This run uses the ASAP7 PDK with modified .lib files. The gates' delay, capacitance and power values were changed, so the results differ from those of the original ASAP7. The other PDK files (.lef, .gds, wire RC) are unchanged.

===== src/rtl/muldiv_pkg.sv =====
// Shared types and constants for the iterative multiply/divide unit.
// Also holds the helper that decides whether an op code occupies the iterator.
package muldiv_pkg;

    typedef enum logic [2:0] {
        MD_MULT  = 3'd0,
        MD_MULTU = 3'd1,
        MD_DIV   = 3'd2,
        MD_DIVU  = 3'd3,
        MD_MTHI  = 3'd4,
        MD_MTLO  = 3'd5
    } md_op_t;

    typedef enum logic [1:0] {
        IDLE = 2'd0,
        RUN  = 2'd1,
        FIX  = 2'd2
    } md_state_t;

    localparam int MD_ITER = 32;

    // Ops that occupy the iterator; MTHI/MTLO and the reserved codes do not.
    function automatic logic isMultiCycle(input logic [2:0] opCode);
        return (opCode == MD_MULT) || (opCode == MD_MULTU) ||
               (opCode == MD_DIV)  || (opCode == MD_DIVU);
    endfunction

endpackage


===== src/rtl/md_sign_adjust.sv =====
// Turns the unsigned magnitude result of the iterator into the architectural HI/LO
// values: two's-complement sign fix-up plus the divide-by-zero forced result.
module md_sign_adjust
    import muldiv_pkg::*;
#(
    parameter int XLEN = MD_ITER
) (
    input  logic [2:0]      op_i,
    input  logic [XLEN-1:0] magHi_i,
    input  logic [XLEN-1:0] magLo_i,
    input  logic            signA_i,
    input  logic            signB_i,
    input  logic            divZero_i,
    input  logic [XLEN-1:0] aRaw_i,
    output logic [XLEN-1:0] hi_o,
    output logic [XLEN-1:0] lo_o,
    output logic            dbz_o
);

    logic                  negResult;
    logic [2*XLEN-1:0]     product;

    assign negResult = signA_i ^ signB_i;

    // Sign flags are only ever set for signed ops, so unsigned ops pass through untouched.
    always_comb begin
        hi_o    = magHi_i;
        lo_o    = magLo_i;
        dbz_o   = 1'b0;
        product = {magHi_i, magLo_i};
        case (op_i)
            MD_MULT, MD_MULTU: begin
                if (negResult) begin
                    product = -product;
                end
                hi_o = product[2*XLEN-1:XLEN];
                lo_o = product[XLEN-1:0];
            end
            MD_DIV, MD_DIVU: begin
                if (divZero_i) begin
                    lo_o  = '1;
                    hi_o  = aRaw_i;
                    dbz_o = 1'b1;
                end else begin
                    lo_o = negResult ? -magLo_i : magLo_i;
                    hi_o = signA_i   ? -magHi_i : magHi_i;
                end
            end
            default: begin
            end
        endcase
    end

endmodule


===== src/rtl/muldiv_unit.sv =====
// Radix-2 shift-add multiplier / restoring divider owning the HI/LO registers.
// One result bit per cycle: IDLE -> RUN (XLEN cycles) -> FIX (sign fix-up, HI/LO load).
module muldiv_unit
    import muldiv_pkg::*;
#(
    parameter int XLEN = MD_ITER
) (
    input  logic            clk,
    input  logic            rst,
    input  logic            start,
    input  logic [2:0]      op,
    input  logic [XLEN-1:0] a,
    input  logic [XLEN-1:0] b,
    input  logic            flush,
    output logic            busy,
    output logic            stall,
    output logic            done,
    output logic            dbz,
    output logic [XLEN-1:0] hi,
    output logic [XLEN-1:0] lo
);

    localparam int CW = $clog2(XLEN);

    md_state_t       state_q, state_d;
    logic [CW-1:0]   cnt_q, cnt_d;
    logic [XLEN-1:0] acc_q, acc_d;
    logic [XLEN-1:0] mq_q, mq_d;
    logic [XLEN-1:0] opnd_q, opnd_d;
    logic [XLEN-1:0] aRaw_q, aRaw_d;
    md_op_t          opCode_q, opCode_d;
    logic            signA_q, signA_d;
    logic            signB_q, signB_d;
    logic            divZero_q, divZero_d;
    logic [XLEN-1:0] hi_q, hi_d;
    logic [XLEN-1:0] lo_q, lo_d;
    logic            done_q, done_d;
    logic            dbz_q, dbz_d;

    md_op_t          opIn;
    logic            signedIn, divIn, aNeg, bNeg, divRun;
    logic [XLEN-1:0] magA, magB;
    logic [XLEN:0]   mulSum, divShift;
    logic [XLEN-1:0] adjHi, adjLo;
    logic            adjDbz;

    assign opIn     = md_op_t'(op);
    assign signedIn = (opIn == MD_MULT) || (opIn == MD_DIV);
    assign divIn    = (opIn == MD_DIV) || (opIn == MD_DIVU);
    assign aNeg     = signedIn & a[XLEN-1];
    assign bNeg     = signedIn & b[XLEN-1];
    assign magA     = aNeg ? -a : a;
    assign magB     = bNeg ? -b : b;
    assign divRun   = (opCode_q == MD_DIV) || (opCode_q == MD_DIVU);

    // Multiply: {acc, mq} shifts right with the carry-out of the conditional add.
    // Divide: {acc, mq} shifts left; acc is the partial remainder, mq collects quotient bits.
    assign mulSum   = {1'b0, acc_q} + (mq_q[0] ? {1'b0, opnd_q} : '0);
    assign divShift = {acc_q, mq_q[XLEN-1]};

    md_sign_adjust #(.XLEN(XLEN)) u_sign_adjust (
        .op_i      (opCode_q),
        .magHi_i   (acc_q),
        .magLo_i   (mq_q),
        .signA_i   (signA_q),
        .signB_i   (signB_q),
        .divZero_i (divZero_q),
        .aRaw_i    (aRaw_q),
        .hi_o      (adjHi),
        .lo_o      (adjLo),
        .dbz_o     (adjDbz)
    );

    always_ff @(posedge clk or posedge rst) begin
        if (rst) begin
            state_q   <= IDLE;
            cnt_q     <= '0;
            acc_q     <= '0;
            mq_q      <= '0;
            opnd_q    <= '0;
            aRaw_q    <= '0;
            opCode_q  <= MD_MULT;
            signA_q   <= 1'b0;
            signB_q   <= 1'b0;
            divZero_q <= 1'b0;
            hi_q      <= '0;
            lo_q      <= '0;
            done_q    <= 1'b0;
            dbz_q     <= 1'b0;
        end else begin
            state_q   <= state_d;
            cnt_q     <= cnt_d;
            acc_q     <= acc_d;
            mq_q      <= mq_d;
            opnd_q    <= opnd_d;
            aRaw_q    <= aRaw_d;
            opCode_q  <= opCode_d;
            signA_q   <= signA_d;
            signB_q   <= signB_d;
            divZero_q <= divZero_d;
            hi_q      <= hi_d;
            lo_q      <= lo_d;
            done_q    <= done_d;
            dbz_q     <= dbz_d;
        end
    end

    // A flush always beats whatever the current state would otherwise do, including a start in IDLE.
    always_comb begin
        state_d   = state_q;
        cnt_d     = cnt_q;
        acc_d     = acc_q;
        mq_d      = mq_q;
        opnd_d    = opnd_q;
        aRaw_d    = aRaw_q;
        opCode_d  = opCode_q;
        signA_d   = signA_q;
        signB_d   = signB_q;
        divZero_d = divZero_q;
        hi_d      = hi_q;
        lo_d      = lo_q;
        done_d    = 1'b0;
        dbz_d     = dbz_q;
        case (state_q)
            IDLE: begin
                if (start && !flush) begin
                    case (opIn)
                        MD_MULT, MD_MULTU, MD_DIV, MD_DIVU: begin
                            state_d   = RUN;
                            cnt_d     = '0;
                            acc_d     = '0;
                            mq_d      = divIn ? magA : magB;
                            opnd_d    = divIn ? magB : magA;
                            aRaw_d    = a;
                            opCode_d  = opIn;
                            signA_d   = aNeg;
                            signB_d   = bNeg;
                            divZero_d = (b == '0);
                        end
                        MD_MTHI: begin
                            hi_d   = a;
                            done_d = 1'b1;
                            dbz_d  = 1'b0;
                        end
                        MD_MTLO: begin
                            lo_d   = a;
                            done_d = 1'b1;
                            dbz_d  = 1'b0;
                        end
                        default: begin
                        end
                    endcase
                end
            end
            RUN: begin
                if (divRun) begin
                    if (divShift >= {1'b0, opnd_q}) begin
                        acc_d = divShift[XLEN-1:0] - opnd_q;
                        mq_d  = {mq_q[XLEN-2:0], 1'b1};
                    end else begin
                        acc_d = divShift[XLEN-1:0];
                        mq_d  = {mq_q[XLEN-2:0], 1'b0};
                    end
                end else begin
                    acc_d = mulSum[XLEN:1];
                    mq_d  = {mulSum[0], mq_q[XLEN-1:1]};
                end
                cnt_d = cnt_q + 1'b1;
                if (cnt_q == CW'(XLEN - 1)) begin
                    state_d = FIX;
                    cnt_d   = '0;
                end
                if (flush) begin
                    state_d = IDLE;
                    cnt_d   = '0;
                end
            end
            FIX: begin
                state_d = IDLE;
                if (!flush) begin
                    hi_d   = adjHi;
                    lo_d   = adjLo;
                    dbz_d  = adjDbz;
                    done_d = 1'b1;
                end
            end
            default: begin
                state_d = IDLE;
            end
        endcase
    end

    assign busy  = (state_q != IDLE);
    assign stall = busy | (start & (state_q == IDLE) & isMultiCycle(op));
    assign done  = done_q;
    assign dbz   = dbz_q;
    assign hi    = hi_q;
    assign lo    = lo_q;

endmodule


===== config.mk =====
export PLATFORM = asap7
export DESIGN_NAME = muldiv_unit
export DESIGN_NICKNAME = d
export VERILOG_FILES = /design/src/rtl/muldiv_pkg.sv /design/src/rtl/md_sign_adjust.sv /design/src/rtl/muldiv_unit.sv
export SDC_FILE = /design/constraint.sdc
export NUM_CORES = 1
export LEC_CHECK = 0
export ABC_AREA = 1
export BUFFER_PORTS_ARGS = -buffer_cell BUFx2_ASAP7_75t_R
export CORE_MARGIN = 0.5
export CORE_UTILIZATION = 31
export CORNER = TC
export CTS_CLUSTER_SIZE = 8
export DETAILED_ROUTE_END_ITERATION = 6
export GPL_TIMING_DRIVEN = 0
export PLACE_DENSITY = 0.56
export REMOVE_ABC_BUFFERS = 1
export SLEW_MARGIN = 20
export SYNTH_ARGS = -nofsm -noshare
export SYNTH_HDL_FRONTEND = slang
export SYNTH_SLANG_ARGS = --single-unit
export TC_NLDM_LIB_FILES = /design/modified/asap7sc7p5t_AO_RVT_TT_nldm_211120.lib /design/modified/asap7sc7p5t_INVBUF_RVT_TT_nldm_220122.lib /design/modified/asap7sc7p5t_OA_RVT_TT_nldm_211120.lib /design/modified/asap7sc7p5t_SIMPLE_RVT_TT_nldm_211120.lib /design/modified/asap7sc7p5t_SEQ_RVT_TT_nldm_220123.lib

===== constraint.sdc =====
# times in ps, capacitances in fF
create_clock -name clk -period 1420 [get_ports clk]
set_input_delay 284 -clock clk [delete_from_list [all_inputs] [get_ports clk]]
set_output_delay 284 -clock clk [all_outputs]
set_load 0.5 [all_outputs]

===== asap7_excerpts/config.mk =====
# Some lines of asap7/config.mk
# The design's config.mk overrides what is set with ?=.
export DONT_USE_CELLS          = *x1p*_ASAP7* *xp*_ASAP7*
export DONT_USE_CELLS          += SDF* ICG*
export IO_PLACER_H             ?= M4
export IO_PLACER_V             ?= M5
export PLACE_DENSITY ?= 0.60
export MIN_ROUTING_LAYER       ?= M2
export MIN_CLK_ROUTING_LAYER   ?= M4
export MAX_ROUTING_LAYER       ?= M7

===== asap7_excerpts/tech.lef =====
# Some lines of asap7/lef/asap7_tech_1x_201209.lef
LAYER M2
  TYPE ROUTING ;
  DIRECTION HORIZONTAL ;
  WIDTH 0.018 ;
  PITCH 0.045 0.036 ;
END M2
LAYER M3
  TYPE ROUTING ;
  DIRECTION VERTICAL ;
  PITCH 0.036 ;
  WIDTH 0.018 ;
END M3
LAYER M4
  TYPE ROUTING ;
  DIRECTION HORIZONTAL ;
  PITCH 0.048 ;
  WIDTH 0.024 ;
END M4
LAYER M5
  TYPE ROUTING ;
  DIRECTION VERTICAL ;
  PITCH 0.048 ;
  WIDTH 0.024 ;
END M5
LAYER M6
  TYPE ROUTING ;
  DIRECTION HORIZONTAL ;
  PITCH 0.064 ;
  WIDTH 0.032 ;
END M6
LAYER M7
  TYPE ROUTING ;
  DIRECTION VERTICAL ;
  PITCH 0.064 ;
  WIDTH 0.032 ;
  TYPE ROUTING ;
  DIRECTION VERTICAL ;
END M7
# Some lines of asap7/lef/asap7sc7p5t_28_R_1x_220121a.lef
SITE asap7sc7p5t
  CLASS CORE ;
  SIZE 0.054 BY 0.270 ;
END asap7sc7p5t

===== asap7_excerpts/setRC.tcl =====
# Some lines of asap7/setRC.tcl
# Resistance in kohm and capacitance in fF, per um of wire. Final timing uses extracted values instead.
set_layer_rc -layer M2 -resistance 4.62311E-02 -capacitance 1.84542E-01
set_layer_rc -layer M3 -resistance 3.63251E-02 -capacitance 1.53955E-01
set_layer_rc -layer M4 -resistance 2.03083E-02 -capacitance 1.89434E-01
set_layer_rc -layer M5 -resistance 1.93005E-02 -capacitance 1.71593E-01
set_layer_rc -layer M6 -resistance 1.18619E-02 -capacitance 1.76146E-01
set_layer_rc -layer M7 -resistance 1.25311E-02 -capacitance 1.47030E-01
set_wire_rc -signal -resistance 3.23151E-02 -capacitance 1.73323E-01
set_wire_rc -clock -resistance 5.13971E-02 -capacitance 1.44549E-01

===== asap7_excerpts/modified/cells.lib =====
/* modified .lib (not the original values) */
/* An excerpt, not the whole library; the values are the modified ones that the flow read. It holds,
   for a selection of cell families, the type with the most total area after synthesis (run 1). It
   also covers part of the worst setup path after layout (run 1). Delay tables are given for some
   arcs of that path, cut to the rows and columns near its slews and loads. Further tables are
   examples, with their first few index points only. All files have the units and conditions of the
   first. Everything else is left out. */
/* /design/modified/asap7sc7p5t_AO_RVT_TT_nldm_211120.lib (modified) */
library (asap7sc7p5t_AO_RVT_TT_nldm_211120) {
  delay_model : table_lookup;
  capacitive_load_unit (1,ff);
  leakage_power_unit : "1pW";
  time_unit : "1ps";
  voltage_unit : "1V";
  nom_voltage : 0.7;
  lu_table_template (delay_template_7x7_x1) {
    variable_1 : input_net_transition;
    variable_2 : total_output_net_capacitance;
  }
  power_lut_template (power_template_7x7_x1) {
    variable_1 : input_transition_time;
    variable_2 : total_output_net_capacitance;
  }
  cell (AO21x1_ASAP7_75t_R) {
    area : 0.08748;
    leakage_power () {
      value : 86.1464;
    }
    pin (Y) {
      direction : output;
      function : "(A1 * A2) + (B)";
      timing () {
        related_pin : "A1";
        timing_sense : positive_unate;
        timing_type : combinational;
        cell_rise (delay_template_7x7_x1) {
          index_1 ("40, 80, 160, 320");
          index_2 ("0.72, 1.44");
          values ( \
            "15.085, 17.2699", \
            "17.9856, 20.2359", \
            "22.0044, 24.3723", \
            "26.7794, 29.3903" \
          );
        }
      }
      internal_power () {
        related_pin : "B";
        when : "(!A1 * !A2)";
        rise_power (power_template_7x7_x1) {
          index_1 ("5, 10");
          index_2 ("0.72, 1.44, 2.88");
          values ( \
            "0.0859112, 0.0893571, 0.0921783", \
            "0.0823752, 0.0856264, 0.0885513" \
          );
        }
      }
    }
    pin (A1) {
      direction : input;
      capacitance : 0.472621;
      rise_capacitance : 0.472621;
      fall_capacitance : 0.465357;
    }
    pin (A2) {
      direction : input;
      capacitance : 0.484517;
      rise_capacitance : 0.484517;
      fall_capacitance : 0.484168;
    }
    pin (B) {
      direction : input;
      capacitance : 0.485126;
      rise_capacitance : 0.479833;
      fall_capacitance : 0.485126;
    }
  }
}
/* /design/modified/asap7sc7p5t_INVBUF_RVT_TT_nldm_220122.lib (modified) */
library (asap7sc7p5t_INVBUF_RVT_TT_nldm_211120) {
  lu_table_template (delay_template_7x7_x1) {
    variable_1 : input_net_transition;
    variable_2 : total_output_net_capacitance;
  }
  cell (BUFx2_ASAP7_75t_R) {
    area : 0.0729;
    leakage_power () {
      value : 54.5704;
    }
    pin (Y) {
      direction : output;
      function : "A";
      timing () {
        related_pin : "A";
        timing_sense : positive_unate;
        timing_type : combinational;
        cell_rise (delay_template_7x7_x1) {
          index_1 ("5, 10");
          index_2 ("1.44, 2.88, 5.76");
          values ( \
            "13.7113, 16.3958, 21.2332", \
            "15.1506, 17.7786, 22.7047" \
          );
        }
        cell_fall (delay_template_7x7_x1) {
          index_1 ("5, 10");
          index_2 ("1.44, 2.88");
          values ( \
            "14.7752, 17.2142", \
            "16.1234, 18.5798" \
          );
        }
      }
    }
    pin (A) {
      direction : input;
      capacitance : 0.486194;
      rise_capacitance : 0.486194;
      fall_capacitance : 0.486149;
    }
  }
  cell (INVx1_ASAP7_75t_R) {
    area : 0.04374;
    leakage_power () {
      value : 24.0446;
    }
    pin (Y) {
      direction : output;
      function : "!A";
      timing () {
        related_pin : "A";
        timing_sense : negative_unate;
        timing_type : combinational;
        cell_rise (delay_template_7x7_x1) {
          index_1 ("5, 10, 20");
          index_2 ("2.88, 5.76, 11.52");
          values ( \
            "12.1489, 21.041, 38.7591", \
            "13.5041, 22.4156, 40.1244", \
            "16.5084, 25.3169, 42.9326" \
          );
        }
      }
    }
    pin (A) {
      direction : input;
      capacitance : 0.725316;
      rise_capacitance : 0.725316;
      fall_capacitance : 0.724987;
    }
  }
}
/* /design/modified/asap7sc7p5t_OA_RVT_TT_nldm_211120.lib (modified) */
library (asap7sc7p5t_OA_RVT_TT_nldm_211120) {
  lu_table_template (delay_template_7x7_x1) {
    variable_1 : input_net_transition;
    variable_2 : total_output_net_capacitance;
  }
  cell (OA21x2_ASAP7_75t_R) {
    area : 0.10206;
    leakage_power () {
      value : 115.584;
    }
    pin (Y) {
      direction : output;
      function : "(A1 * B) + (A2 * B)";
      timing () {
        related_pin : "A1";
        timing_sense : positive_unate;
        timing_type : combinational;
        cell_rise (delay_template_7x7_x1) {
          index_1 ("5, 10");
          index_2 ("1.44, 2.88, 5.76");
          values ( \
            "21.2452, 24.9598, 31.4071", \
            "22.7771, 26.4892, 32.9284" \
          );
        }
      }
    }
    pin (A1) {
      direction : input;
      capacitance : 0.443747;
      rise_capacitance : 0.437716;
      fall_capacitance : 0.443747;
    }
    pin (A2) {
      direction : input;
      capacitance : 0.467913;
      rise_capacitance : 0.467139;
      fall_capacitance : 0.467913;
    }
    pin (B) {
      direction : input;
      capacitance : 0.458123;
      rise_capacitance : 0.458123;
      fall_capacitance : 0.452089;
    }
  }
}
/* /design/modified/asap7sc7p5t_SIMPLE_RVT_TT_nldm_211120.lib (modified) */
library (asap7sc7p5t_SIMPLE_RVT_TT_nldm_211120) {
  lu_table_template (delay_template_7x7_x1) {
    variable_1 : input_net_transition;
    variable_2 : total_output_net_capacitance;
  }
  power_lut_template (power_template_7x7_x1) {
    variable_1 : input_transition_time;
    variable_2 : total_output_net_capacitance;
  }
  cell (AND2x2_ASAP7_75t_R) {
    area : 0.08748;
    leakage_power () {
      value : 106.348;
    }
    pin (Y) {
      direction : output;
      function : "(A * B)";
      timing () {
        related_pin : "A";
        timing_sense : positive_unate;
        timing_type : combinational;
        cell_rise (delay_template_7x7_x1) {
          index_1 ("5, 10, 20");
          index_2 ("1.44, 2.88, 5.76");
          values ( \
            "12.3616, 14.6411, 18.6014", \
            "13.1322, 15.4048, 19.3804", \
            "14.6008, 16.8694, 20.8349" \
          );
        }
      }
    }
    pin (A) {
      direction : input;
      capacitance : 0.483326;
      rise_capacitance : 0.483326;
      fall_capacitance : 0.470103;
    }
    pin (B) {
      direction : input;
      capacitance : 0.526322;
      rise_capacitance : 0.526025;
      fall_capacitance : 0.526322;
    }
  }
  cell (MAJx2_ASAP7_75t_R) {
    area : 0.13122;
    leakage_power () {
      value : 72.7572;
    }
    pin (Y) {
      direction : output;
      function : "(A * B) + (A * C) + (B * C)";
      timing () {
        related_pin : "A";
        timing_sense : positive_unate;
        timing_type : combinational;
        cell_rise (delay_template_7x7_x1) {
          index_1 ("5, 10");
          index_2 ("1.44, 2.88");
          values ( \
            "14.1742, 16.6894", \
            "15.1391, 17.6493" \
          );
        }
      }
    }
    pin (A) {
      direction : input;
      capacitance : 0.496023;
      rise_capacitance : 0.495721;
      fall_capacitance : 0.496023;
    }
    pin (B) {
      direction : input;
      capacitance : 0.935999;
      rise_capacitance : 0.928579;
      fall_capacitance : 0.935999;
    }
    pin (C) {
      direction : input;
      capacitance : 0.795978;
      rise_capacitance : 0.795978;
      fall_capacitance : 0.795288;
    }
  }
  cell (NAND2x1_ASAP7_75t_R) {
    area : 0.08748;
    leakage_power () {
      value : 49.2672;
    }
    pin (Y) {
      direction : output;
      function : "(!A) + (!B)";
      timing () {
        related_pin : "A";
        timing_sense : negative_unate;
        timing_type : combinational;
        cell_rise (delay_template_7x7_x1) {
          index_1 ("5, 10");
          index_2 ("0.72, 1.44");
          values ( \
            "6.4338, 8.27161", \
            "7.49735, 9.39548" \
          );
        }
      }
      internal_power () {
        related_pin : "B";
        rise_power (power_template_7x7_x1) {
          index_1 ("5, 10, 20");
          index_2 ("0.72, 1.44");
          values ( \
            "0.211346, 0.219753", \
            "0.203031, 0.209618", \
            "0.194806, 0.199818" \
          );
        }
      }
    }
    pin (A) {
      direction : input;
      capacitance : 0.92087;
      rise_capacitance : 0.92087;
      fall_capacitance : 0.887193;
    }
    pin (B) {
      direction : input;
      capacitance : 0.921008;
      rise_capacitance : 0.919624;
      fall_capacitance : 0.921008;
    }
  }
  cell (NOR2x1_ASAP7_75t_R) {
    area : 0.08748;
    leakage_power () {
      value : 48.4171;
    }
    pin (Y) {
      direction : output;
      function : "(!A * !B)";
      timing () {
        related_pin : "A";
        timing_sense : negative_unate;
        timing_type : combinational;
        cell_rise (delay_template_7x7_x1) {
          index_1 ("5, 10, 20");
          index_2 ("0.72, 1.44");
          values ( \
            "9.78094, 12.7377", \
            "11.3655, 14.3456", \
            "13.8814, 17.1975" \
          );
        }
      }
    }
    pin (A) {
      direction : input;
      capacitance : 1.02139;
      rise_capacitance : 0.983018;
      fall_capacitance : 1.02139;
    }
    pin (B) {
      direction : input;
      capacitance : 1.03752;
      rise_capacitance : 1.03752;
      fall_capacitance : 1.035;
    }
  }
  cell (OR3x1_ASAP7_75t_R) {
    area : 0.08748;
    leakage_power () {
      value : 47.4175;
    }
    pin (Y) {
      direction : output;
      function : "(A) + (B) + (C)";
      timing () {
        related_pin : "A";
        timing_sense : positive_unate;
        timing_type : combinational;
        cell_rise (delay_template_7x7_x1) {
          index_1 ("5, 10");
          index_2 ("0.72, 1.44");
          values ( \
            "11.1759, 13.7466", \
            "12.5835, 15.1493" \
          );
        }
      }
    }
    pin (A) {
      direction : input;
      capacitance : 0.573764;
      rise_capacitance : 0.573764;
      fall_capacitance : 0.57173;
    }
    pin (B) {
      direction : input;
      capacitance : 0.53647;
      rise_capacitance : 0.525491;
      fall_capacitance : 0.53647;
    }
    pin (C) {
      direction : input;
      capacitance : 0.536748;
      rise_capacitance : 0.524744;
      fall_capacitance : 0.536748;
    }
  }
  cell (TIEHIx1_ASAP7_75t_R) {
    area : 0.04374;
    leakage_power () {
      value : 0.306892;
    }
    pin (H) {
      direction : output;
      function : "1";
    }
  }
  cell (XOR2x2_ASAP7_75t_R) {
    area : 0.16038;
    leakage_power () {
      value : 165.114;
    }
    pin (Y) {
      direction : output;
      function : "(A * !B) + (!A * B)";
      timing () {
        related_pin : "A";
        timing_sense : positive_unate;
        timing_type : combinational;
        when : "!B";
        cell_rise (delay_template_7x7_x1) {
          index_1 ("5, 10, 20");
          index_2 ("1.44, 2.88");
          values ( \
            "24.8611, 29.0774", \
            "26.163, 30.3765", \
            "28.5771, 32.7709" \
          );
        }
      }
    }
    pin (A) {
      direction : input;
      capacitance : 1.06817;
      rise_capacitance : 0.973411;
      fall_capacitance : 1.06817;
    }
    pin (B) {
      direction : input;
      capacitance : 1.12756;
      rise_capacitance : 1.12756;
      fall_capacitance : 1.11863;
    }
  }
}
/* /design/modified/asap7sc7p5t_SEQ_RVT_TT_nldm_220123.lib (modified) */
library (asap7sc7p5t_SEQ_RVT_TT_nldm_220123) {
  lu_table_template (delay_template_7x7) {
    variable_1 : input_net_transition;
    variable_2 : total_output_net_capacitance;
  }
  power_lut_template (passive_power_template_7x1) {
    variable_1 : input_transition_time;
  }
  cell (DFFASRHQNx1_ASAP7_75t_R) {
    area : 0.37908;
    leakage_power () {
      value : 178.904;
    }
    pin (QN) {
      direction : output;
      function : "IQN";
      timing () {
        related_pin : "CLK";
        timing_sense : non_unate;
        timing_type : rising_edge;
        cell_rise (delay_template_7x7) {
          index_1 ("5, 10");
          index_2 ("0.72, 1.44, 2.88");
          values ( \
            "47.696, 52.5195, 60.4515", \
            "49.3, 54.1219, 62.0593" \
          );
        }
      }
    }
    pin (CLK) {
      direction : input;
      capacitance : 0.467528;
      rise_capacitance : 0.467528;
      fall_capacitance : 0.465707;
      internal_power () {
        when : "(!D * !RESETN * !SETN * !QN)";
        rise_power (passive_power_template_7x1) {
          index_1 ("5, 10");
          values ( \
            "0.357799, 0.353905" \
          );
        }
      }
    }
    pin (D) {
      direction : input;
      capacitance : 0.567296;
      rise_capacitance : 0.567296;
      fall_capacitance : 0.564343;
    }
    pin (RESETN) {
      direction : input;
      capacitance : 0.747188;
      rise_capacitance : 0.747188;
      fall_capacitance : 0.744697;
    }
    pin (SETN) {
      direction : input;
      capacitance : 1.09024;
      rise_capacitance : 1.08801;
      fall_capacitance : 1.09024;
    }
    ff (IQN,IQNN) {
      clear : "!SETN";
      clocked_on : "CLK";
      next_state : "!D";
      preset : "!RESETN";
    }
  }
}

# results with the modified .lib
* Use of the excerpt's cells after synthesis (run 1) *
instances and area
  cell type         number  total area (um^2)
  DFFASRHQNx1       206     78.090
  AO21x1            427     37.354
  NAND2x1           420     36.742
  AND2x2            349     30.531
  INVx1             348     15.222
  OA21x2            135     13.778
  NOR2x1            143     12.510
  BUFx2             124     9.040
  XOR2x2            56      8.981
  OR3x1             51      4.461
  MAJx2             4       0.525
  TIEHIx1           1       0.044
  other types (29)  873     103.256
  all cells         3137    350.532

* Worst setup path after layout (run 1), arc by arc *
Extracted parasitics: loads include the wires, and delays are computed at the effective capacitance, not at the whole load.

start of the path
  path kind = input to output
  arrival at the input port = 284.0 ps

arc by arc
  cell type  pins     transitions   wire delay to the input (ps)  input slew (ps)  fanout  load (fF)  arc delay (ps)  arrival at the output (ps)
  BUFx2      A to Y   fall to fall  0.0                           0.1              1       0.74       12.3            296.3
  INVx1      A to Y   fall to rise  0.0                           5.8              8       10.96      35.5            331.8
  AO21x1     A1 to Y  rise to rise  0.5                           82.2             1       0.58       17.7            350.0
  BUFx2      A to Y   rise to rise  0.0                           7.2              1       0.68       12.9            363.0

at the end point
  data arrival time = 363.0 ps
  data required time = 1136.0 ps
  path slack = 773.0 ps

# results with the modified .lib
==> results.tsv, run 1 <==
stage	metric	value	unit
hold_path	Worst Hold Class	reg2reg	
worst_setup_path	Setup crit end kind	primary output	
clock_network	Root Buffer	BUFx8	
placement	GP Congestion	0.579	
global_route	largest net degree at the start of global routing	83	
die	Ports	139	
timing	Final Hold Fails	0	
synthesis	cell area after synthesis	351	sq um
die	CORE AREA	1120	sq um
die	row count	124	
worst_setup_path	worst flop-to-flop path endpoint	lo[12]	
global_route	GRT Resource Usage Total	10.9	%
global_route	GR peak layer	M2	
clock_network	TritonCTS Buffers	29	
route	Routed WL per cell	3.02	um
worst_setup_path	slowest CP cell	INVx1	
die	Die Area	1200	sq um
finish	share of layout cells above drive strength 1	25.1	%
synthesis	Async SR Flop Fraction	100	%
route	DRC	0	
global_route	M4 usage	1.98	%
route	overall routed net length	11100	um
timing	final setup TNS	0	ps
worst_setup_path	worst-case reg-to-reg path depth	7	
worst_setup_path	crit start category	primary input	
clock_network	hold_buf cts	0	
timing	max-slew violation count	0	
die	Die W	34.6	um
power_and_ir_drop	P_leak	182	nW
worst_setup_path	Setup CP Type	in2out	
timing	Slew HR	27.1	%
clock_network	CTS resizes	0	
route	first-pass iteration count of the detailed router	4	
run	max-capacitance violation count	0	
die	Starting Density	31.2	%
placement	hpwl dp	8690	um
synthesis	post-synthesis sequential area ratio	22.3	%
timing	fin crit period	647	ps
timing	fin crit share	45.6	%
synthesis	Synth area leaders	DFFASRHQNx1, AO21x1, NAND2x1	
clock_network	clk sink count	206	
synthesis	Synth Instances	3137	
clock_network	clk slew on worst S/H paths	8	ps
timing	RSZ-0062 raised after global routing	no	
timing	Layout Skew	11.7	ps
power_and_ir_drop	Final Power	1.53	mW
power_and_ir_drop	VDD IR max	0.00204	V
worst_setup_path	Arr. time, crit path	363	ps
hold_path	hold path cells	1	
worst_setup_path	worst-path cell chain	BUFx2, INVx1, AO21x1, BUFx2	
global_route	grt ovf	0	
global_route	vias in the first global route	24800	
worst_setup_path	worst-path fanout max	8	
synthesis	top-area cell type share of the netlist area	22.3	%
clock_network	CTS max path bufs	3	
clock_network	CTS tree	done	
timing	Setup violations, final	0	
clock_network	htree depth	1	
worst_setup_path	max incr delay on CP	35	ps
synthesis	Synth Flop Type	DFFASRHQNx1	
hold_path	hold-critical path endpoint	lo[20]	
worst_setup_path	CP most frequent cell	BUFx2	
route	initial drt markers	456	
synthesis	Post-synth top cells	AO21x1, NAND2x1, AND2x2	
worst_setup_path	Critical R2R Launch	signA_q	
synthesis	Yosys reg bits	206	
hold_path	worst hold start	lo[20]	
finish	Diodes inserted	0	
timing	Worst-Margin Slew	233	ps
route	Vias	29000	
clock_network	post-CTS setup buffers	0	
worst_setup_path	WP data required	1136	ps
timing	maximum clock rate	1550	MHz
global_route	M3 track demand over resource	23.1	%
die	Die H	34.6	um
synthesis	Mean Syn Cell Area	0.112	sq um
synthesis	biggest area consumer among synthesized cells	DFFASRHQNx1	
placement	I/O Buffers	138	
finish	Layout area overhead	8.68	%
finish	Fill cells	5710	
finish	Final nets	3436	
clock_network	Worst-Skew Late Latency	81	ps
route	vias per cell	7.89	
global_route	routing usage on M2	25.5	%
power_and_ir_drop	Pwr per Cell Area	4000	nW/um^2
worst_setup_path	R2R setup slack	946	ps
global_route	first-pass GRT wire length	15700	um
synthesis	Yosys cell types	41	
route	final antenna-violating net count	0	
synthesis	top-count cell post-synth	AO21x1	
status	status	finished, final reports clean	
synthesis	yosys warns	1	
[state kept, by name, indices dropped and copies added (netlist names)]
signal and cells:
aRaw_q 32, acc_q 32, cnt_q 5, dbz 1, divZero_q 1, done 1
hi 32, lo 32, mq_q 32, opCode_q 2, opnd_q 32, signA_q 1
signB_q 1, state_q 2
[cell usage in the layout, fill, tap and decap left out, drive strengths merged]
| master | Yosys | final |
|---|---|---|
| INV | 375 | 375 |
| OA22 | 14 | 14 |
| AND3 | 145 | 145 |
| AOI21 | 277 | 277 |
| AOI211 | 5 | 5 |
| OA21 | 135 | 135 |
| DFFASRHQN | 206 | 206 |
| AO22 | 6 | 6 |
| OR3 | 51 | 51 |
| XNOR2 | 9 | 9 |
| CKINVDC | 0 | 1 |
| NOR2 | 146 | 146 |
| OR2 | 12 | 12 |
| AO211 | 1 | 1 |
| AND4 | 30 | 30 |
| OA211 | 5 | 5 |
| TIEHI | 1 | 206 |
| OAI21 | 92 | 92 |
| AND2 | 354 | 354 |
| AO21 | 427 | 427 |
| BUF | 176 | 196 |
| NAND3 | 91 | 91 |
| XOR2 | 56 | 56 |
| NAND2 | 441 | 441 |
| AOI22 | 54 | 54 |
| OAI22 | 3 | 3 |
| AND5 | 5 | 5 |
| AO32 | 13 | 13 |
| AO221 | 1 | 1 |
| MAJ | 4 | 4 |
| FA | 2 | 2 |
[routing by layer]
| metal | share of wire (%) | wire length (um) |
|---|---|---|
| M7 | 0 | 0 |
| M4 | 8.8 | 974 |
| M6 | 0 | 0 |
| M2 | 38 | 4260 |
| M3 | 50 | 5590 |
| M5 | 2.4 | 271 |
[through the flow]
step	util [%]	hold WS, ps	setup WS, ps	instance area [sq um]	instances
global placement	32.4	49.7	436	364	3615
floorplan	-	48.2	666	345	3166
detailed placement	33.0	49.2	770	371	3641
CTS	33.9	49.3	772	380	3672
global route	33.9	50.6	770	381	3674
finish	33.9	49.1	773	381	3674
[worst max-delay path by stage]
stage	startpoint	to	slack, ps	cells past startpoint
floorplan	op[2]	opnd_q[10]	666	7
global placement	op[2]	opnd_q[9]	436	8
detailed placement	op[2]	mq_q[4]	770	10
CTS	op[2]	stall	772	4
global route	op[2]	stall	770	4
finish	op[2]	stall	773	4
[where the power goes]
part / switching, mW / leakage, nW / total [mW] / internal [mW]
Clock: 0.0806 / 5.81 / 0.207 / 0.127
Sequential: 0.0942 / 22.4 / 0.410 / 0.315
Combinational: 0.531 / 154 / 0.908 / 0.377
Total: 0.706 / 182 / 1.53 / 0.820
[logic make-up (layout without fill, tap and decap cells)]
group,count (synthesis),after routing,synth area share (%)
AOI/OAI and AO/OA,1033,1033,31.0
xor gates and xnor gates,65,65,2.98
adders and majority gates,6,6,0.266
other,1,206,0.0125
DFF,206,206,22.3
and+or+nand+nor,1275,1275,34.4
buffers and inverters,551,572,9.10
[worst max-delay path: cells and delay by family]
| family | cells | cell delay [ps] |
|---|---|---|
| AO/OA/AOI/OAI | 1 | 18 |
| buffers and inverters | 3 | 61 |
[final cells by class]
cell class	instances	area, sq um	area share, %
multi-input combinational	2379	240	63.1
sequential	206	78.1	20.5
timing repair buffer	166	17.6	4.62
inverter	375	17.4	4.55
tap	311	9.07	2.38
tie	206	9.01	2.37
clock buffer	30	8.98	2.36
clock inverter	1	0.379	0.0995
No activity file was read; power rests on OpenSTA's default activity.
==> run 2: changes to the inputs <==
--- a/config.mk
+++ b/config.mk
@@ -5,7 +5,7 @@
 export SDC_FILE = /design/constraint.sdc
 export NUM_CORES = 1
 export LEC_CHECK = 0
-export ABC_AREA = 1
+export ABC_AREA = 0
 export BUFFER_PORTS_ARGS = -buffer_cell BUFx2_ASAP7_75t_R
 export CORE_MARGIN = 0.5
 export CORE_UTILIZATION = 31
==> constraint.sdc (replaced) <==
# times in ps, capacitances in fF
create_clock -name clk -period 660 [get_ports clk]
set_input_delay 132 -clock clk [delete_from_list [all_inputs] [get_ports clk]]
set_output_delay 132 -clock clk [all_outputs]
set_load 0.5 [all_outputs]
# results with the modified .lib
==> results.tsv, run 2 <==
stage	metric	value	unit	change
status	status	finished, final reports clean		unchanged
timing	Setup violations, final	0		unchanged
power_and_ir_drop	P_leak	166	nW	was 182 nW
global_route	first-pass GRT wire length	13800	um	was 15,700 um
route	vias per cell	8.48		was 7.89
worst_setup_path	worst setup path end	hi[27]		was stall
die	Ports	139		unchanged
timing	final setup TNS	0	ps	unchanged
worst_setup_path	crit start category	flop		was primary input
route	M3 WL	4790	um	was 5590 um
power_and_ir_drop	Pwr per Cell Area	8750	nW/um^2	was 4000 nW/um^2
timing	Layout Skew	8.48	ps	was 11.7 ps
power_and_ir_drop	VDD IR max	0.00281	V	was 0.00204 V
finish	multi-input logic area	218	sq um	was 240 sq um
timing	fin crit period	499	ps	
route	first-pass iteration count of the detailed router	4		unchanged
clock_network	Worst-Skew Late Latency	77	ps	was 81 ps
global_route	M3 track demand over resource	21.1	%	was 23.1%
global_route	routing usage on M2	24.1	%	was 25.5%
route	overall routed net length	9530	um	was 11,100 um
synthesis	Yosys reg bits	206		unchanged
die	row count	119		was 124
placement	GP Congestion	0.621		was 0.579
synthesis	top-count cell post-synth	AO21x1		unchanged
clock_network	CTS max path bufs	3		unchanged
timing	maximum clock rate	2000	MHz	
hold_path	hold path cells	1		unchanged
clock_network	TritonCTS Buffers	29		unchanged
die	Die W	33.3	um	was 34.6 um
clock_network	CTS tree	done		unchanged
finish	commonest non-fill, non-tap cell in the layout	AO21x1		unchanged
worst_setup_path	R2R setup slack	161	ps	was 946 ps
synthesis	Synth Flop Type	DFFASRHQNx1		unchanged
die	CORE AREA	1030	sq um	was 1120 sq um
synthesis	Synth area leaders	DFFASRHQNx1, XNOR2x2, AO21x1		was DFFASRHQNx1, AO21x1, NAND2x1
route	Vias	26000		was 29,000
clock_network	clk sink count	206		unchanged
clock_network	post-CTS setup buffers	0		unchanged
finish	fin area	350	sq um	was 381 sq um
synthesis	Post-synth top cells	AO21x1, BUFx2, XNOR2x2		was AO21x1, NAND2x1, AND2x2
finish	most frequent cells in the layout	AO21x1, XNOR2x2, DFFASRHQNx1, TIEHIx1, INVx1		was AO21x1, NAND2x1, AND2x2, INVx1, AOI21x1
synthesis	biggest area consumer among synthesized cells	DFFASRHQNx1		unchanged
route	initial drt markers	696		was 456
worst_setup_path	worst-path fanout max	17		was 8
synthesis	Yosys cell types	45		was 41
worst_setup_path	worst-path cell chain	BUFx6f, AND5x1, AND4x1, AND5x1, AND3x1, AND4x1, AO21x1, XNOR2x2, OA211x2, INVx1, OA211x2		was BUFx2, INVx1, AO21x1, BUFx2
die	Die H	33.3	um	was 34.6 um
finish	register area	78.1	sq um	unchanged
placement	hpwl dp	7210	um	was 8690 um
timing	RSZ-0062 raised after global routing	no		unchanged
synthesis	top-area cell type share of the netlist area	24.2	%	was 22.3%
route	routed wl M4	771	um	was 974 um
placement	number of placed instances, taps included	3040		was 3,641
clock_network	htree depth	1		unchanged
worst_setup_path	worst flop-to-flop path endpoint	hi[27]		was lo[12]
clock_network	CTS resizes	0		unchanged
hold_path	Worst Hold Class	reg2reg		unchanged
worst_setup_path	CP delay by family, top	simple AND/OR/NAND/NOR gates		was buffers and inverters
power_and_ir_drop	Final Power	3.06	mW	was 1.53 mW
clock_network	hold_buf cts	0		unchanged
timing	fin crit share	75.6	%	
synthesis	Async SR Flop Fraction	100	%	unchanged
worst_setup_path	max incr delay on CP	91	ps	was 35 ps
global_route	largest net degree at the start of global routing	79		was 83
worst_setup_path	worst-case reg-to-reg path depth	11		was 7
worst_setup_path	Critical path origin	mq_q[0]		was op[2]
route	final antenna-violating net count	0		unchanged
route	DRC	0		unchanged
global_route	GR peak layer	M2		unchanged
worst_setup_path	slowest CP cell	DFFASRHQNx1		was INVx1
worst_setup_path	WP depth	11		was 4
worst_setup_path	Arr. time, crit path	552	ps	was 363 ps
placement	I/O Buffers	138		unchanged
global_route	grt ovf	0		unchanged
worst_setup_path	Setup CP Type	reg2reg		was in2out
finish	share of layout cells above drive strength 1	39.9	%	was 25.1%
clock_network	Root Buffer	BUFx8		unchanged
placement	Place WS	155	ps	was 770 ps
worst_setup_path	WP data required	713	ps	was 1136 ps
global_route	M4 usage	1.52	%	was 1.98%
timing	final setup margin	161	ps	was 773 ps
synthesis	yosys warns	1		unchanged
route	Routed WL per cell	3.10	um	was 3.02 um
die	Starting Density	31.2	%	about the same
synthesis	post-synthesis sequential area ratio	24.2	%	was 22.3%
timing	Worst-Margin Slew	231	ps	was 233 ps
global_route	vias in the first global route	22200		was 24,800
placement	area of placed instances	341	sq um	was 371 sq um
finish	Diodes inserted	0		unchanged
synthesis	Synth Instances	2609		was 3,137
die	Die Area	1110	sq um	was 1200 sq um
timing	Final Hold Fails	0		unchanged
run	max-capacitance violation count	0		unchanged
clock_network	clk slew on worst S/H paths	8	ps	about the same
finish	Layout area overhead	8.53	%	was 8.68%
synthesis	Mean Syn Cell Area	0.124	sq um	was 0.112 sq um
global_route	GRT Resource Usage Total	9.99	%	was 10.9%
worst_setup_path	WP buf/inv	2		was 3
route	M2 wire length	3750	um	was 4260 um
worst_setup_path	Setup crit end kind	flop		was primary output
worst_setup_path	Critical R2R Launch	mq_q[0]		was signA_q
timing	Slew HR	28.0	%	was 27.1%
finish	Fill cells	5114		was 5,710
finish	fin cells	3070		was 3,674
finish	Final nets	2846		was 3,436
synthesis	cell area after synthesis	323	sq um	was 351 sq um
timing	max-slew violation count	0		unchanged
[run 2: logic make-up (layout without fill, tap and decap cells)]
family	after synthesis	in the layout	share of synthesized area (%)
AOI/OAI and AO/OA	862	862	30.1
xor gates and xnor gates	280	280	14.0
adders and majority gates	33	33	1.39
buffers and inverters	439	397	8.25
DFF	206	206	24.2
other	1	206	0.0136
and+or+nand+nor	788	788	22.1
[run 2: layer usage]
metal / share of wire (%) / vias up
M1: - / 9218
M6: 0 / 0
M5: 2.3 / 0
M3: 50 / 1497
M4: 8.1 / 165
M2: 39 / 15100
M7: 0 / -
[run 2: how the worst min path moves through the flow]
stage	startpoint	to	slack, ps
after floorplan	dbz	dbz	51
after global placement	dbz	dbz	53
after detailed placement	hi[15]	hi[15]	53
after CTS	hi[15]	hi[15]	53
after global routing	hi[2]	hi[2]	55
final	hi[3]	hi[3]	53
[run 2: worst reg2reg max path: stages (launching register included)]
cell and delay, ps:
DFFASRHQNx1 91, BUFx6f 32, AND5x1 34, AND4x1 38
AND5x1 52, AND3x1 56, AND4x1 50, AO21x1 19
XNOR2x2 38, OA211x2 33, INVx1 7, OA211x2 26
[run 2: area by class of cell]
cell class / instances / share of cell area, %
tie: 206 / 2.57
timing repair buffer: 180 / 5.50
clock buffer: 30 / 2.56
tap: 298 / 2.48
inverter: 187 / 2.35
sequential: 206 / 22.3
multi-input combinational: 1963 / 62.2
[run 2: through the flow]
step                util (%)  hold slack, ps
finish                  33.9            53.4
global route            33.9            54.5
CTS                     33.9            53.4
floorplan                  -            50.7
global placement        32.1            53.0
detailed placement      33.0            53.4
[run 2: power by group]
part | internal, mW | switching (mW) | leakage [nW] | total, mW
Clock | 0.271 | 0.165 | 5.66 | 0.436
Combinational | 0.975 | 0.761 | 138 | 1.74
Sequential | 0.639 | 0.253 | 22.5 | 0.893
Total | 1.88 | 1.18 | 166 | 3.06
==> run 3: changes to the inputs <==
==> constraint.sdc (replaced) <==
# times in ps, capacitances in fF
create_clock -name clk -period 475 [get_ports clk]
set_input_delay 95 -clock clk [delete_from_list [all_inputs] [get_ports clk]]
set_output_delay 95 -clock clk [all_outputs]
set_load 0.5 [all_outputs]
# results with the modified .lib
==> results.tsv, run 3 (same netlist as run 2, synthesis figures left out) <==
stage	metric	value	unit	change
route	first-pass iteration count of the detailed router	4		unchanged
clock_network	CTS resizes	0		unchanged
timing	max-slew violation count	0		unchanged
route	vias per cell	8.41		was 8.48
clock_network	hold_buf cts	0		unchanged
finish	commonest non-fill, non-tap cell in the layout	AO21x1		unchanged
route	final antenna-violating net count	0		unchanged
die	CORE AREA	1030	sq um	unchanged
power_and_ir_drop	P_leak	167	nW	was 166 nW
die	row count	119		unchanged
route	Routed WL per cell	3.09	um	was 3.10 um
route	DRC	0		unchanged
finish	Diodes inserted	0		unchanged
global_route	vias in the first global route	22200		about the same
finish	Fill cells	5127		was 5,114
global_route	grt ovf	0		unchanged
worst_setup_path	Arr. time, crit path	531	ps	was 552 ps
clock_network	clk slew on worst S/H paths	9	ps	was 8 ps
global_route	largest net degree at the start of global routing	79		unchanged
timing	Hold Slack	30.5	ps	was 53.4 ps
worst_setup_path	worst-path fanout max	31		was 17
route	initial drt markers	688		was 696
timing	fin crit share	99.6	%	was 75.6%
die	Ports	139		unchanged
die	Die W	33.3	um	unchanged
timing	RSZ-0062 raised after global routing	no		unchanged
finish	Final nets	2862		was 2,846
placement	GP Congestion	0.621		unchanged
worst_setup_path	Setup crit end kind	flop		unchanged
timing	Final Hold Fails	0		unchanged
die	Starting Density	31.2	%	unchanged
worst_setup_path	WP buf/inv	4		was 2
route	M2 wire length	3770	um	was 3750 um
placement	I/O Buffers	138		unchanged
placement	hpwl dp	7210	um	unchanged
worst_setup_path	CP delay by family, top	simple AND/OR/NAND/NOR gates		unchanged
timing	Worst-Margin Slew	223	ps	was 231 ps
power_and_ir_drop	Pwr per Cell Area	12200	nW/um^2	was 8750 nW/um^2
route	Vias	26000		about the same
route	overall routed net length	9540	um	was 9530 um
die	Die H	33.3	um	unchanged
clock_network	Root Buffer	BUFx8		unchanged
clock_network	Worst-Skew Late Latency	77	ps	about the same
finish	share of layout cells above drive strength 1	40.3	%	was 39.9%
worst_setup_path	WP data required	533	ps	was 713 ps
clock_network	CTS max path bufs	3		unchanged
route	routed wl M4	746	um	was 771 um
worst_setup_path	slowest CP cell	OR3x1		was DFFASRHQNx1
status	status	finished, final reports clean		unchanged
route	top sig layer	M6		was M5
finish	most frequent cells in the layout	AO21x1, XNOR2x2, DFFASRHQNx1, TIEHIx1, INVx1		unchanged
clock_network	TritonCTS Buffers	29		unchanged
worst_setup_path	Setup CP Type	reg2reg		unchanged
finish	fin util	34.0	%	was 33.9%
timing	Slew HR	30.2	%	was 28.0%
timing	fin crit period	473	ps	was 499 ps
die	Die Area	1110	sq um	unchanged
clock_network	post-CTS setup buffers	1		was 0
timing	Setup violations, final	0		unchanged
worst_setup_path	CP most frequent cell	BUFx6f		
worst_setup_path	crit start category	flop		unchanged
clock_network	htree depth	1		unchanged
timing	Layout Skew	8.48	ps	about the same
worst_setup_path	max incr delay on CP	87	ps	was 91 ps
run	max-capacitance violation count	0		unchanged
global_route	first-pass GRT wire length	13800	um	about the same
timing	maximum clock rate	2110	MHz	was 2000 MHz
worst_setup_path	worst-path cell chain	BUFx6f, BUFx6f, BUFx6f, INVx1, OR3x1, NAND2x1, OA22x2, AO21x1		was BUFx6f, AND5x1, AND4x1, AND5x1, AND3x1, AND4x1, AO21x1, XNOR2x2, OA211x2, INVx1, OA211x2
power_and_ir_drop	VDD IR max	0.00392	V	was 0.00281 V
clock_network	clk sink count	206		unchanged
global_route	GRT Resource Usage Total	9.99	%	about the same
route	M3 WL	4800	um	was 4790 um
clock_network	CTS tree	done		unchanged
finish	Layout area overhead	9.00	%	was 8.53%
hold_path	Worst Hold Class	in2async		was reg2reg
run 3: changes by cell type in the layout (fill, tap and decap cells not counted), sizes merged:
cell / delta
BUF: +16
run 3: cell type report:
class | instances | area (sq um) | share of cell area [%]
Sequential cell | 206 | 78.1 | 22.2
Clock buffer | 30 | 8.98 | 2.55
Tap cell | 298 | 8.69 | 2.47
Timing Repair Buffer | 196 | 20.8 | 5.91
Multi-Input combinational cell | 1963 | 218 | 62.0
Inverter | 187 | 8.24 | 2.34
Tie cell | 206 | 9.01 | 2.56
run 3: worst reg2reg max path, delay by kind of cell (launching register included):
kind            cells  stage delay (ps)
buf+inv             4              111
flops               1               83
simple gates        2              177
compound gates      2               83
run 3: per-layer routing:
metal	up-vias	global-route usage, %
M3	1468	21.1
M1	9250	-
M6	0	0
M7	-	0
M2	15100	24.1
M4	188	1.53
M5	2	1.70
run 3: worst paths after layout:
kind	from	end	slack, ps	cells after the start
setup / recovery	opCode_q[2]	lo[1]	2	8
hold / removal	rst	opnd_q[28]	30	2
setup reg to reg	opCode_q[2]	lo[1]	2	8
hold reg to reg	hi[3]	hi[3]	53	1
max in group asynchronous	rst	mq_q[4]	267	5
min in group clk	a[4]	hi[4]	47	3
run 3: power by group:
part	switching (mW)	total [mW]	internal (mW)	leakage, nW
combinational	1.09	2.46	1.37	139
clock	0.229	0.605	0.376	5.66
sequential	0.329	1.22	0.888	22.5
total	1.64	4.28	2.64	167
run 3: metrics by stage:
step / setup slack (ps) / std cells / total power [mW] / cell area (sq um) / setup TNS (ps)
after floorplan: -196 / 2562 / 3.20 / 313 / -22081
after global placement: -359 / 2998 / 3.61 / 332 / -77099
after detailed placement: -8.25 / 3040 / 3.63 / 341 / -14.5
after CTS: 1.79 / 3071 / 4.25 / 350 / 0
after global routing: 1.39 / 3086 / 4.42 / 352 / 0
final: 1.84 / 3086 / 4.28 / 352 / 0
